**src/rtl/hs_pkg.sv**
```systemverilog
// Shared types for the handshake traffic generator: pattern modes, FSM states, LFSR default.
// Latency: n/a (types and constants only).
// Backpressure: n/a.
package hs_pkg;

    typedef enum logic [1:0] {
        MODE_INCR  = 2'd0,
        MODE_DECR  = 2'd1,
        MODE_LFSR  = 2'd2,
        MODE_CONST = 2'd3
    } mode_e;

    typedef enum logic [1:0] {
        ST_IDLE = 2'd0,
        ST_SEND = 2'd1,
        ST_GAP  = 2'd2,
        ST_DONE = 2'd3
    } state_e;

    localparam logic [7:0] HS_LFSR_TAPS = 8'hB8;

endpackage

```
**src/rtl/hs_pattern_gen.sv**
```systemverilog
// Beat payload register: loads the seed, then steps INCR/DECR/LFSR/CONST on each advance.
// Latency: new value visible the cycle after load/advance.
// Backpressure: holds its value whenever advance is low.
module hs_pattern_gen
    import hs_pkg::*;
#(
    parameter int                 DATA_W    = 8,
    parameter logic [DATA_W-1:0]  LFSR_TAPS = DATA_W'(HS_LFSR_TAPS)
) (
    input  logic              clk_1,
    input  logic              reset_1,
    input  logic              load_1,
    input  logic              advance_1,
    input  logic [1:0]        mode_1,
    input  logic [DATA_W-1:0] seed_1,
    output logic [DATA_W-1:0] data_1
);

    mode_e             mode_q;
    logic [DATA_W-1:0] data_q;
    logic [DATA_W-1:0] next_val;

    always_comb begin
        next_val = data_q;
        unique case (mode_q)
            MODE_INCR:  next_val = data_q + DATA_W'(1);
            MODE_DECR:  next_val = data_q - DATA_W'(1);
            MODE_LFSR:  next_val = data_q[0] ? ((data_q >> 1) ^ LFSR_TAPS) : (data_q >> 1);
            MODE_CONST: next_val = data_q;
            default:    next_val = data_q;
        endcase
    end

    always_ff @(posedge clk_1) begin
        if (reset_1) begin
            mode_q <= MODE_INCR;
            data_q <= '0;
        end else if (load_1) begin
            mode_q <= mode_e'(mode_1);
            // An all-zero LFSR state would never leave zero.
            if (mode_e'(mode_1) == MODE_LFSR && seed_1 == '0)
                data_q <= DATA_W'(1);
            else
                data_q <= seed_1;
        end else if (advance_1) begin
            data_q <= next_val;
        end
    end

    assign data_1 = data_q;

endmodule

```
**src/rtl/hs_traffic_gen.sv**
```systemverilog
// Burst traffic generator with valid/ready output; optional parity_1 under HS_TRAFFIC_GEN_PARITY_EN.
// Latency: first beat valid 1 cycle after start_1; done_1 1 cycle after the final transfer.
// Backpressure: valid_1/data_1 held stable until ready_1; abort_1 never withdraws a presented beat.
module hs_traffic_gen
    import hs_pkg::*;
#(
    parameter int                 DATA_W    = 8,
    parameter int                 LEN_W     = 8,
    parameter int                 GAP_W     = 4,
    parameter logic [DATA_W-1:0]  LFSR_TAPS = DATA_W'(HS_LFSR_TAPS)
) (
    input  logic              clk_1,
    input  logic              reset_1,
    input  logic              start_1,
    input  logic [1:0]        mode_1,
    input  logic [DATA_W-1:0] seed_1,
    input  logic [LEN_W-1:0]  burst_len_1,
    input  logic [GAP_W-1:0]  gap_1,
    input  logic              abort_1,
    input  logic              ready_1,
    output logic              valid_1,
    output logic [DATA_W-1:0] data_1,
    output logic              busy_1,
    output logic              done_1,
    output logic              aborted_1,
    output logic [LEN_W-1:0]  beat_cnt_1
`ifdef HS_TRAFFIC_GEN_PARITY_EN
    ,
    output logic              parity_1
`endif
);

    state_e           state_q, state_d;
    logic [LEN_W-1:0] len_q;
    logic [LEN_W-1:0] beat_cnt_q;
    logic [GAP_W-1:0] gap_q;
    logic [GAP_W-1:0] gap_cnt_q;
    logic             abort_flag_q;
    logic             aborted_q;

    logic             xfer;
    logic             last_beat;
    logic             abort_eff;
    logic             load;
    logic             advance;
    logic             set_aborted;

    assign valid_1   = (state_q == ST_SEND);
    assign xfer      = valid_1 && ready_1;
    // Extra bit keeps the compare correct for the maximum length.
    assign last_beat = ({1'b0, beat_cnt_q} + (LEN_W+1)'(1)) == {1'b0, len_q};
    assign abort_eff = abort_flag_q || abort_1;

    always_comb begin
        state_d     = state_q;
        load        = 1'b0;
        advance     = 1'b0;
        set_aborted = 1'b0;
        unique case (state_q)
            ST_IDLE: begin
                if (start_1) begin
                    load    = 1'b1;
                    state_d = (burst_len_1 != '0) ? ST_SEND : ST_DONE;
                end
            end
            ST_SEND: begin
                if (xfer) begin
                    if (last_beat) begin
                        state_d = ST_DONE;
                    end else if (abort_eff) begin
                        state_d     = ST_DONE;
                        set_aborted = 1'b1;
                    end else begin
                        advance = 1'b1;
                        state_d = (gap_q != '0) ? ST_GAP : ST_SEND;
                    end
                end
            end
            ST_GAP: begin
                if (abort_eff) begin
                    state_d     = ST_DONE;
                    set_aborted = 1'b1;
                end else if (gap_cnt_q == GAP_W'(1)) begin
                    state_d = ST_SEND;
                end
            end
            ST_DONE: state_d = ST_IDLE;
            default: state_d = ST_IDLE;
        endcase
    end

    always_ff @(posedge clk_1) begin
        if (reset_1) begin
            state_q      <= ST_IDLE;
            len_q        <= '0;
            gap_q        <= '0;
            gap_cnt_q    <= '0;
            beat_cnt_q   <= '0;
            abort_flag_q <= 1'b0;
            aborted_q    <= 1'b0;
        end else begin
            state_q <= state_d;
            if (load) begin
                len_q        <= burst_len_1;
                gap_q        <= gap_1;
                beat_cnt_q   <= '0;
                abort_flag_q <= 1'b0;
                aborted_q    <= 1'b0;
            end else if (state_q != ST_IDLE && abort_1) begin
                abort_flag_q <= 1'b1;
            end
            if (xfer)
                beat_cnt_q <= beat_cnt_q + LEN_W'(1);
            if (set_aborted)
                aborted_q <= 1'b1;
            if (state_q == ST_SEND && state_d == ST_GAP)
                gap_cnt_q <= gap_q;
            else if (state_q == ST_GAP)
                gap_cnt_q <= gap_cnt_q - GAP_W'(1);
        end
    end

    hs_pattern_gen #(
        .DATA_W    (DATA_W),
        .LFSR_TAPS (LFSR_TAPS)
    ) u_pattern_gen (
        .clk_1     (clk_1),
        .reset_1   (reset_1),
        .load_1    (load),
        .advance_1 (advance),
        .mode_1    (mode_1),
        .seed_1    (seed_1),
        .data_1    (data_1)
    );

    assign busy_1     = (state_q != ST_IDLE);
    assign done_1     = (state_q == ST_DONE);
    assign aborted_1  = aborted_q;
    assign beat_cnt_1 = beat_cnt_q;

`ifdef HS_TRAFFIC_GEN_PARITY_EN
    assign parity_1 = ^data_1;
`endif

endmodule
```
**config.mk**
```make
export PLATFORM = asap7
export DESIGN_NAME = hs_traffic_gen
export DESIGN_NICKNAME = d
export VERILOG_FILES = /design/src/rtl/hs_pkg.sv /design/src/rtl/hs_pattern_gen.sv /design/src/rtl/hs_traffic_gen.sv
export SDC_FILE = /design/constraint.sdc
export NUM_CORES = 1
export LEC_CHECK = 0
export BUFFER_PORTS_ARGS = -buffer_cell BUFx2_ASAP7_75t_R
export CORE_ASPECT_RATIO = 1.5
export CORE_MARGIN = 3
export CORE_UTILIZATION = 32
export CORNER = BC
export CTS_CLUSTER_DIAMETER = 20
export CTS_CLUSTER_SIZE = 28
export DETAILED_ROUTE_END_ITERATION = 8
export PLACE_DENSITY = 0.63
export REMOVE_ABC_BUFFERS = 1
export SYNTH_ARGS = -nofsm -noshare
export SYNTH_HDL_FRONTEND = slang
export SYNTH_HIERARCHICAL = 1
export SYNTH_MINIMUM_KEEP_SIZE = 0
export SYNTH_SLANG_ARGS = --single-unit
```
**constraint.sdc**
```tcl
# times in ps, capacitances in fF
create_clock -name clk_1 -period 350 [get_ports clk_1]
set_input_delay 105 -clock clk_1 [delete_from_list [all_inputs] [get_ports clk_1]]
set_output_delay 105 -clock clk_1 [all_outputs]
set_load 2 [all_outputs]
```
==> results of run 1 <==
routing by layer:
metal,track usage (%),part of all wire (%),vias to the layer above
M4,2.73,13,24
M6,0,0,0
M1,-,-,1222
M5,1.37,4.1,0
M7,0,0,-
M3,7.48,48,122
M2,7.24,35,1638
critical path, cell delays in order, from the launching register on:
cell	delay [ps]
DFFHQNx1	55
OR5x1	57
AND2x2	25
NAND3x1	12
AO211x2	25
AND3x1	24
OA21x2	21
NOR2x1	26
AND2x2	24
OR4x1	26
AND4x2	14
cell type report:
cell class	count	area (sq um)
Clock buffer	7	0.977
Fill cell	636	77.4
Inverter	40	1.85
Multi-Input combinational cell	226	25.0
Sequential cell	38	11.1
Tap cell	100	2.92
Timing Repair Buffer	53	3.97
power by group through the flow:
stage          clock network, uW  registers (uW)  logic [uW]
4_1_cts                      129             220         228
2_1_floorplan                  0             224         184
3_3_place_gp                   0             225         227
5_1_grt                      133             221         238
6_report                     128             220         227
3_5_place_dp                   0             226         227
how the worst max path moves through the flow:
| stage | start | end | depth (start not counted) |
|---|---|---|---|
| finish | beat_cnt_1[1] | u_pattern_gen/data_1[6] | 10 |
| global route | beat_cnt_1[1] | u_pattern_gen/data_1[6] | 10 |
| CTS | beat_cnt_1[1] | u_pattern_gen/data_1[6] | 10 |
| detailed placement | beat_cnt_1[1] | u_pattern_gen/data_1[6] | 10 |
| global placement | beat_cnt_1[1] | u_pattern_gen/data_1[6] | 10 |
| floorplan | start_1 | u_pattern_gen/data_1[5] | 7 |
cell usage after synthesis (9+ instances only):
library cell	instances	share of area, %
AND2x2	14	3.0
AND3x1	9	1.9
AO21x1	29	6.3
AOI21x1	12	3.5
BUFx2	10	1.8
DFFHQNx1	38	27
INVx1	37	4.0
NAND2x1	21	4.5
NOR2x1	9	1.9
OA211x2	20	5.8
OR3x1	19	4.1
OR4x1	13	3.3
XNOR2x2	13	5.2
cell families after synthesis:
| logic type | after synthesis | share of synthesized area, % |
|---|---|---|
| buffers and inverters | 64 | 10.7 |
| XOR/XNOR | 21 | 8.41 |
| adder cells (fa/ha/maj) | 1 | 0.505 |
| AND/OR/NAND/NOR | 107 | 25.3 |
| flip-flops | 38 | 27.4 |
| AO/OA/AOI/OAI | 97 | 27.7 |
through the flow:
| step | area (sq um) | utilization (%) | worst slack (ps) |
|---|---|---|---|
| 3_3_place_gp | 44.8 | 36.4 | 43.4 |
| 5_1_grt | 45.8 | 37.2 | 26.6 |
| 4_1_cts | 45.8 | 37.2 | 36.7 |
| 2_1_floorplan | 37.9 | - | 11.6 |
| 3_5_place_dp | 44.8 | 36.4 | 38.1 |
| 6_report | 45.8 | 37.2 | 34.4 |
state kept, by name (all words and copies together), names as in the netlist:
| signal | count |
|---|---|
| len_q | 8 |
| gap_q | 4 |
| abort_flag_q | 1 |
| u_pattern_gen/mode_q | 2 |
| aborted_1 | 1 |
| state_q | 2 |
| u_pattern_gen/data_1 | 8 |
| gap_cnt_q | 4 |
| beat_cnt_1 | 8 |
==> impl_metrics.toml, run 1 <==
[placed_design]
hpwl_um = 761
place_inst = 457
routabilityCongestion = 0.543
port_buffers = 46

[layout]
nets = 392
final_common_cell = "BUFx2"
layout_common_cells = "BUFx2 (46), DFFHQNx1 (38), INVx1 (37), AO21x1 (29), NAND2x1 (21)"
antenna_cells = 0
layout.cells.non_filler = 464
layout-drive-gt1-share_pct = 38.2
area_growth_pct = 13.4

[clock_network]
holdBufCountCts = 0
tritoncts = "built"
postCtsSetupBuffers = 0
clock_latency_ps = 42
cts_sinks = 38
clk_pin_slew_ps = 17
numCtsBuffers = 5
cts_max_level = 2
clockBufferDepth = 2
root_buffer = "BUFx4"
cts_resized = 0

[logic_synthesis]
ys_seq_area_share_pct = 27.4
synth-main-ff-cell = "DFFHQNx1"
synth_cell_types = 45
async_flop_share_pct = 0
ys_ff_latch = 38
syn-instance-count = 328
avgSynthCellArea_sq_um = 0.123
netlist_area_sq_um = 40.4
ys_warn_count = 33

[die]
initial_utilization_pct = 32.8
dieArea_sq_um = 300
rows = 50
io_pins = 47
coreArea_sq_um = 123
chipHeight_um = 19.8
die_w_um = 15.2

[setup_path]
cp.arrival_ps = 356
rr_worst_depth = 10
reg2reg_to = "u_pattern_gen/data_1[6]"
r2r_start = "beat_cnt_1[1]"
start_kind = "flop"
cp.required_ps = 390
cp-end-kind = "flop"
r2r_slack_ps = 34
cp_max_fo = 11
critical_path_class = "flop to flop"

[power]
p_int_uw = 384
p_per_area_nw_per_um2 = 12500
seqPwrFrac_pct = 38.2
ir_drop_mv = 3.45
pwr-share-comb_pct = 39.5
power_uw = 574
switching_share_pct = 33.1
p_leak_uw = 0.0281
clockPowerShare_pct = 22.3
p_switching_uw = 190

[sta]
rsz0062_at_grt = "no"
hold_viol = 0
tns_ps = 0
timing.hold.ws_ps = 46.5
layout_min_cycle_time_ps = 316
fin_crit_sh_pct = 90.2
maxSlewViolCount = 0
maxSlewHeadroom_pct = 74.8
setup_violations = 0
max_freq_mhz = 3170
worst_pin_slew_ps = 80.8
clock_skew_ps = 1.80

[global_routing]
grt_max_degree = 20
globalRouteTotalUtil_pct = 3.84
grt_pass1_wl_um = 1490
grt-ovfl-total = 0
grt_pass1_vias = 2919

[routing]
wl_m4_um = 122
wl_per_cell_um = 2.06
drt_pass1_iterations = 3
num_vias = 3006
drtAntennaViolNets = 0
wirelength_um = 955
wl_m3_um = 459
routed_via_density = 6.48
dr.first_iter.drc_count = 21
wl_m2_um = 333
drc = 0

[worst_hold_path]
hold_path_class = "flop to flop"
worstHoldStart = "aborted_1"
min_to = "aborted_1"
hold_depth = 2

[run]
drv_cap = 0

[status]
status = "finished clean"
No activity file was read; power rests on OpenSTA's default activity.
==> inputs of run 2 (changes only) <==
--- a/config.mk
+++ b/config.mk
@@ -13,7 +13,7 @@
 export CTS_CLUSTER_DIAMETER = 20
 export CTS_CLUSTER_SIZE = 28
 export DETAILED_ROUTE_END_ITERATION = 8
-export PLACE_DENSITY = 0.63
+export PLACE_DENSITY_LB_ADDON = 0.08
 export REMOVE_ABC_BUFFERS = 1
 export SYNTH_ARGS = -nofsm -noshare
 export SYNTH_HDL_FRONTEND = slang
==> run 2 against run 1 <==
  * Critical path depth unchanged
  * Global-route usage is 0.44 points higher
  * Flip-flop and latch count is the same
  * Total power up 2.2%
  * Maximum frequency is 0.85% higher
==> impl_metrics.toml, run 2 (synthesis gave the netlist of run 1 again) <==
[die]
initial_utilization_pct = 32.8
io_pins = 47
chipHeight_um = 19.8
dieArea_sq_um = 300
rows = 50
coreArea_sq_um = 123
die_w_um = 15.2

[layout]
regArea_sq_um = 11.1
final_common_cell = "BUFx2"
final_area_sq_um = 45.9
postLayoutCoreUtil_pct = 37.3
layout_common_cells = "BUFx2 (47), DFFHQNx1 (38), INVx1 (37), AO21x1 (29), NAND2x1 (21)"
area_growth_pct = 13.6
antenna_cells = 0
fillerInstances = 701
nets = 392
layout-drive-gt1-share_pct = 38.4
multi_input_area_sq_um = 25.0

[setup_path]
r2r_start = "beat_cnt_1[2]"
reg2reg_to = "u_pattern_gen/data_1[6]"
cp-end-kind = "flop"
r2r_slack_ps = 37
rr_worst_depth = 10
cp_max_fo = 11
cp.arrival_ps = 356
cp.required_ps = 393
critical_path_class = "flop to flop"
start_kind = "flop"

[routing]
drtAntennaViolNets = 0
wirelength_um = 1070
wl_m4_um = 95
routed_via_density = 6.58
num_vias = 3058
drt_pass1_iterations = 3
wl_per_cell_um = 2.29
wl_m2_um = 365
dr.first_iter.drc_count = 47
wl_m3_um = 554
routed.top_layer = "M5"
drc = 0

[clock_network]
postCtsSetupBuffers = 0
tritoncts = "built"
cts_resized = 0
root_buffer = "BUFx4"
numCtsBuffers = 5
cts_max_level = 2
clk_pin_slew_ps = 18
cts_sinks = 38
clockBufferDepth = 2
holdBufCountCts = 0
clock_latency_ps = 43

[power]
seqPwrFrac_pct = 37.5
power_uw = 587
ir_drop_mv = 2.57
pwr-share-comb_pct = 39.1
switching_share_pct = 33.8
p_int_uw = 389
p_per_area_nw_per_um2 = 12800
clockPowerShare_pct = 23.5
p_leak_uw = 0.0282
p_switching_uw = 198

[sta]
tns_ps = 0
clock_skew_ps = 2.61
maxSlewHeadroom_pct = 74.3
hold_viol = 0
worst_pin_slew_ps = 82.3
maxSlewViolCount = 0
fin_crit_sh_pct = 89.4
setup_violations = 0
layout_min_cycle_time_ps = 313
max_freq_mhz = 3200
rsz0062_at_grt = "no"

[placed_design]
hpwl_um = 852
routabilityCongestion = 0.538
dpl-instance-area_sq_um = 44.8
port_buffers = 46

[worst_hold_path]
hold_path_class = "flop to flop"
min_to = "aborted_1"
hold_depth = 2
worstHoldStart = "aborted_1"

[global_routing]
grt_pass1_vias = 2985
grt-ovfl-total = 0
globalRouteTotalUtil_pct = 4.28
grt_max_degree = 20
grt_pass1_wl_um = 1610

[status]
status = "finished clean"

[run]
drv_cap = 0
[run 2: layer usage]
| layer | up-vias | GRT usage [%] |
|---|---|---|
| M6 | 0 | 0 |
| M4 | 23 | 2.23 |
| M2 | 1693 | 7.24 |
| M7 | - | 0 |
| M5 | 0 | 1.60 |
| M1 | 1225 | - |
| M3 | 117 | 9.58 |
[run 2: worst max path at each step]
stage | to | cells after the start | from | slack [ps]
after global placement | u_pattern_gen/data_1[6] | 10 | beat_cnt_1[1] | 40
after detailed placement | u_pattern_gen/data_1[6] | 10 | beat_cnt_1[1] | 38
final | u_pattern_gen/data_1[6] | 10 | beat_cnt_1[2] | 37
after global routing | u_pattern_gen/data_1[6] | 10 | beat_cnt_1[2] | 29
after floorplan | u_pattern_gen/data_1[5] | 7 | start_1 | 12
after CTS | u_pattern_gen/data_1[6] | 10 | beat_cnt_1[1] | 39
[run 2: critical path, stage by stage (launching register included)]
cell,delay (ps)
DFFHQNx1,54
OR5x1,58
AND2x2,25
NAND3x1,12
AO211x2,25
AND3x1,24
OA21x2,21
NOR2x1,28
AND2x2,25
OR4x1,25
AND4x2,13
[run 2: layout make-up]
| type | count | area share [%] |
|---|---|---|
| multi-input combinational | 226 | 54.5 |
| inverter | 40 | 4.03 |
| clock inverter | 1 | 0.159 |
| timing repair buffer | 53 | 8.64 |
| sequential | 38 | 24.1 |
| clock buffer | 7 | 2.22 |
| tap | 100 | 6.35 |
[run 2: through the flow]
step,instances,hold slack [ps],setup slack [ps]
detailed placement,457,46.4,38.0
global route,465,47.5,29.2
floorplan,304,50.6,11.6
finish,465,46.5,37.1
global placement,457,45.8,40.0
CTS,465,46.8,38.7
[run 2: power by group through the flow]
stage | registers (uW) | logic, uW | clock network, uW
2_1_floorplan | 224 | 184 | 0
3_3_place_gp | 227 | 231 | 0
3_5_place_dp | 226 | 231 | 0
4_1_cts | 220 | 231 | 141
5_1_grt | 222 | 240 | 144
6_report | 220 | 229 | 138
==> inputs of run 3 (changes only) <==
--- a/config.mk
+++ b/config.mk
@@ -13,7 +13,6 @@
 export CTS_CLUSTER_DIAMETER = 20
 export CTS_CLUSTER_SIZE = 28
 export DETAILED_ROUTE_END_ITERATION = 8
-export PLACE_DENSITY_LB_ADDON = 0.08
 export REMOVE_ABC_BUFFERS = 1
 export SYNTH_ARGS = -nofsm -noshare
 export SYNTH_HDL_FRONTEND = slang
==> run 3 against run 2 <==
  * Sequential share of layout area increased by 0.21 points
  * Die area stayed put
  * Via count decreased by 3.2%
  * Hold slack better by 0.60 ps
  * Routed wire length fell by 9.1%
  * Total power down 6.9%
  * Largest power group unchanged
==> impl_metrics.toml, run 3 (synthesis gave the netlist of run 1 again) <==
[status]
status = "finished clean"

[clock_network]
cts_sinks = 38
clk_pin_slew_ps = 18
cts_max_level = 2
holdBufCountCts = 0
tritoncts = "built"
postCtsSetupBuffers = 0
clock_latency_ps = 42
clockBufferDepth = 2
numCtsBuffers = 5
root_buffer = "BUFx4"
cts_resized = 0

[power]
switching_share_pct = 35.2
seqPwrFrac_pct = 40.2
clockPowerShare_pct = 18.1
p_switching_uw = 192
p_leak_uw = 0.0277
ir_drop_mv = 2.49
p_per_area_nw_per_um2 = 12000
pwr-share-comb_pct = 41.7
p_int_uw = 354

[die]
coreArea_sq_um = 123
dieArea_sq_um = 300
io_pins = 47
die_w_um = 15.2
initial_utilization_pct = 32.8
chipHeight_um = 19.8
rows = 50

[routing]
drc = 0
wl_per_cell_um = 2.09
routed_via_density = 6.38
num_vias = 2961
wirelength_um = 968
drtAntennaViolNets = 0
drt_pass1_iterations = 2
dr.first_iter.drc_count = 38

[layout]
area_growth_pct = 12.7
final_area_sq_um = 45.5
layout.cells.non_filler = 464
fillerInstances = 639
multi_input_area_sq_um = 25.0
final_common_cell = "BUFx2"
layout-drive-gt1-share_pct = 38.2
regArea_sq_um = 11.1
antenna_cells = 0
nets = 392
layout_common_cells = "BUFx2 (46), DFFHQNx1 (38), INVx1 (37), AO21x1 (29), NAND2x1 (21)"

[placed_design]
hpwl_um = 770
port_buffers = 46
place_inst = 457
dp_worst_setup_slack_ps = 39.9
routabilityCongestion = 0.537
dpl-instance-area_sq_um = 44.8

[setup_path]
cp.required_ps = 389
cp_max_fo = 11
cp-end-kind = "flop"
critical_path_class = "flop to flop"
start_kind = "flop"
cp.arrival_ps = 354

[global_routing]
m2_usage_pct = 7.76
grt_pass1_wl_um = 1510
use_m4_pct = 2.52
grt-ovfl-total = 0
globalRouteTotalUtil_pct = 3.92
grt_pass1_vias = 2873
grt_max_degree = 20
grtUsagem3_pct = 7.57
busiest_layer = "M2"

[sta]
maxSlewHeadroom_pct = 74.7
finalWorstSetupSlack_ps = 35.5
tns_ps = 0
hold_viol = 0
max_freq_mhz = 3180
clock_skew_ps = 2.68
maxSlewViolCount = 0
layout_min_cycle_time_ps = 314
worst_pin_slew_ps = 81.1
rsz0062_at_grt = "no"
setup_violations = 0
fin_crit_sh_pct = 89.8

[run]
drv_cap = 0

[worst_hold_path]
hold_path_class = "flop to flop"
-- run 3: changes by cell type in the layout (fill, tap and decap cells not counted) --
cell,change
BUFx24,-1
BUFx2,-1
BUFx4f,+1
-- run 3: final timing paths --
kind / start / endpoint / slack (ps) / cells after the start
max: beat_cnt_1[2] / u_pattern_gen/data_1[6] / 36 / 10
min: aborted_1 / aborted_1 / 47 / 2
max reg2reg: beat_cnt_1[2] / u_pattern_gen/data_1[6] / 36 / 10
min reg2reg: aborted_1 / aborted_1 / 47 / 2
-- run 3: worst max-delay path: stages, from the launching register on --
cell	delay [ps]
DFFHQNx1	54
OR5x1	58
AND2x2	25
NAND3x1	12
AO211x2	24
AND3x1	24
OA21x2	21
NOR2x1	27
AND2x2	24
OR4x1	25
AND4x2	13
-- run 3: power groups by stage --
stage	Clock (uW)	Combinational (uW)	Sequential, uW
detailed placement	0	228	226
global placement	0	227	225
global route	105	239	221
CTS	101	229	220
floorplan	0	184	224
finish	98.7	228	220
-- run 3: cell type report --
| type | count | share of cell area (%) |
|---|---|---|
| Timing Repair Buffer | 53 | 8.71 |
| Multi-Input combinational cell | 226 | 54.9 |
| Sequential cell | 38 | 24.3 |
| Inverter | 40 | 4.07 |
| Clock inverter | 1 | 0.160 |
| Tap cell | 100 | 6.41 |
| Clock buffer | 6 | 1.38 |
-- run 3: metal layers --
metal,vias up,wire length [um]
M6,0,0
M7,-,0
M3,129,462
M4,20,123
M5,0,36
M1,1223,-
M2,1589,346
-- run 3: per-stage QoR --
stage               power [uW]  hold WS [ps]  util [%]
global route               566          48.9      36.9
CTS                        550          47.7      36.9
floorplan                  408          50.6         -
global placement           453          46.1      36.4
detailed placement         454          47.2      36.4
finish                     547          47.1      36.9
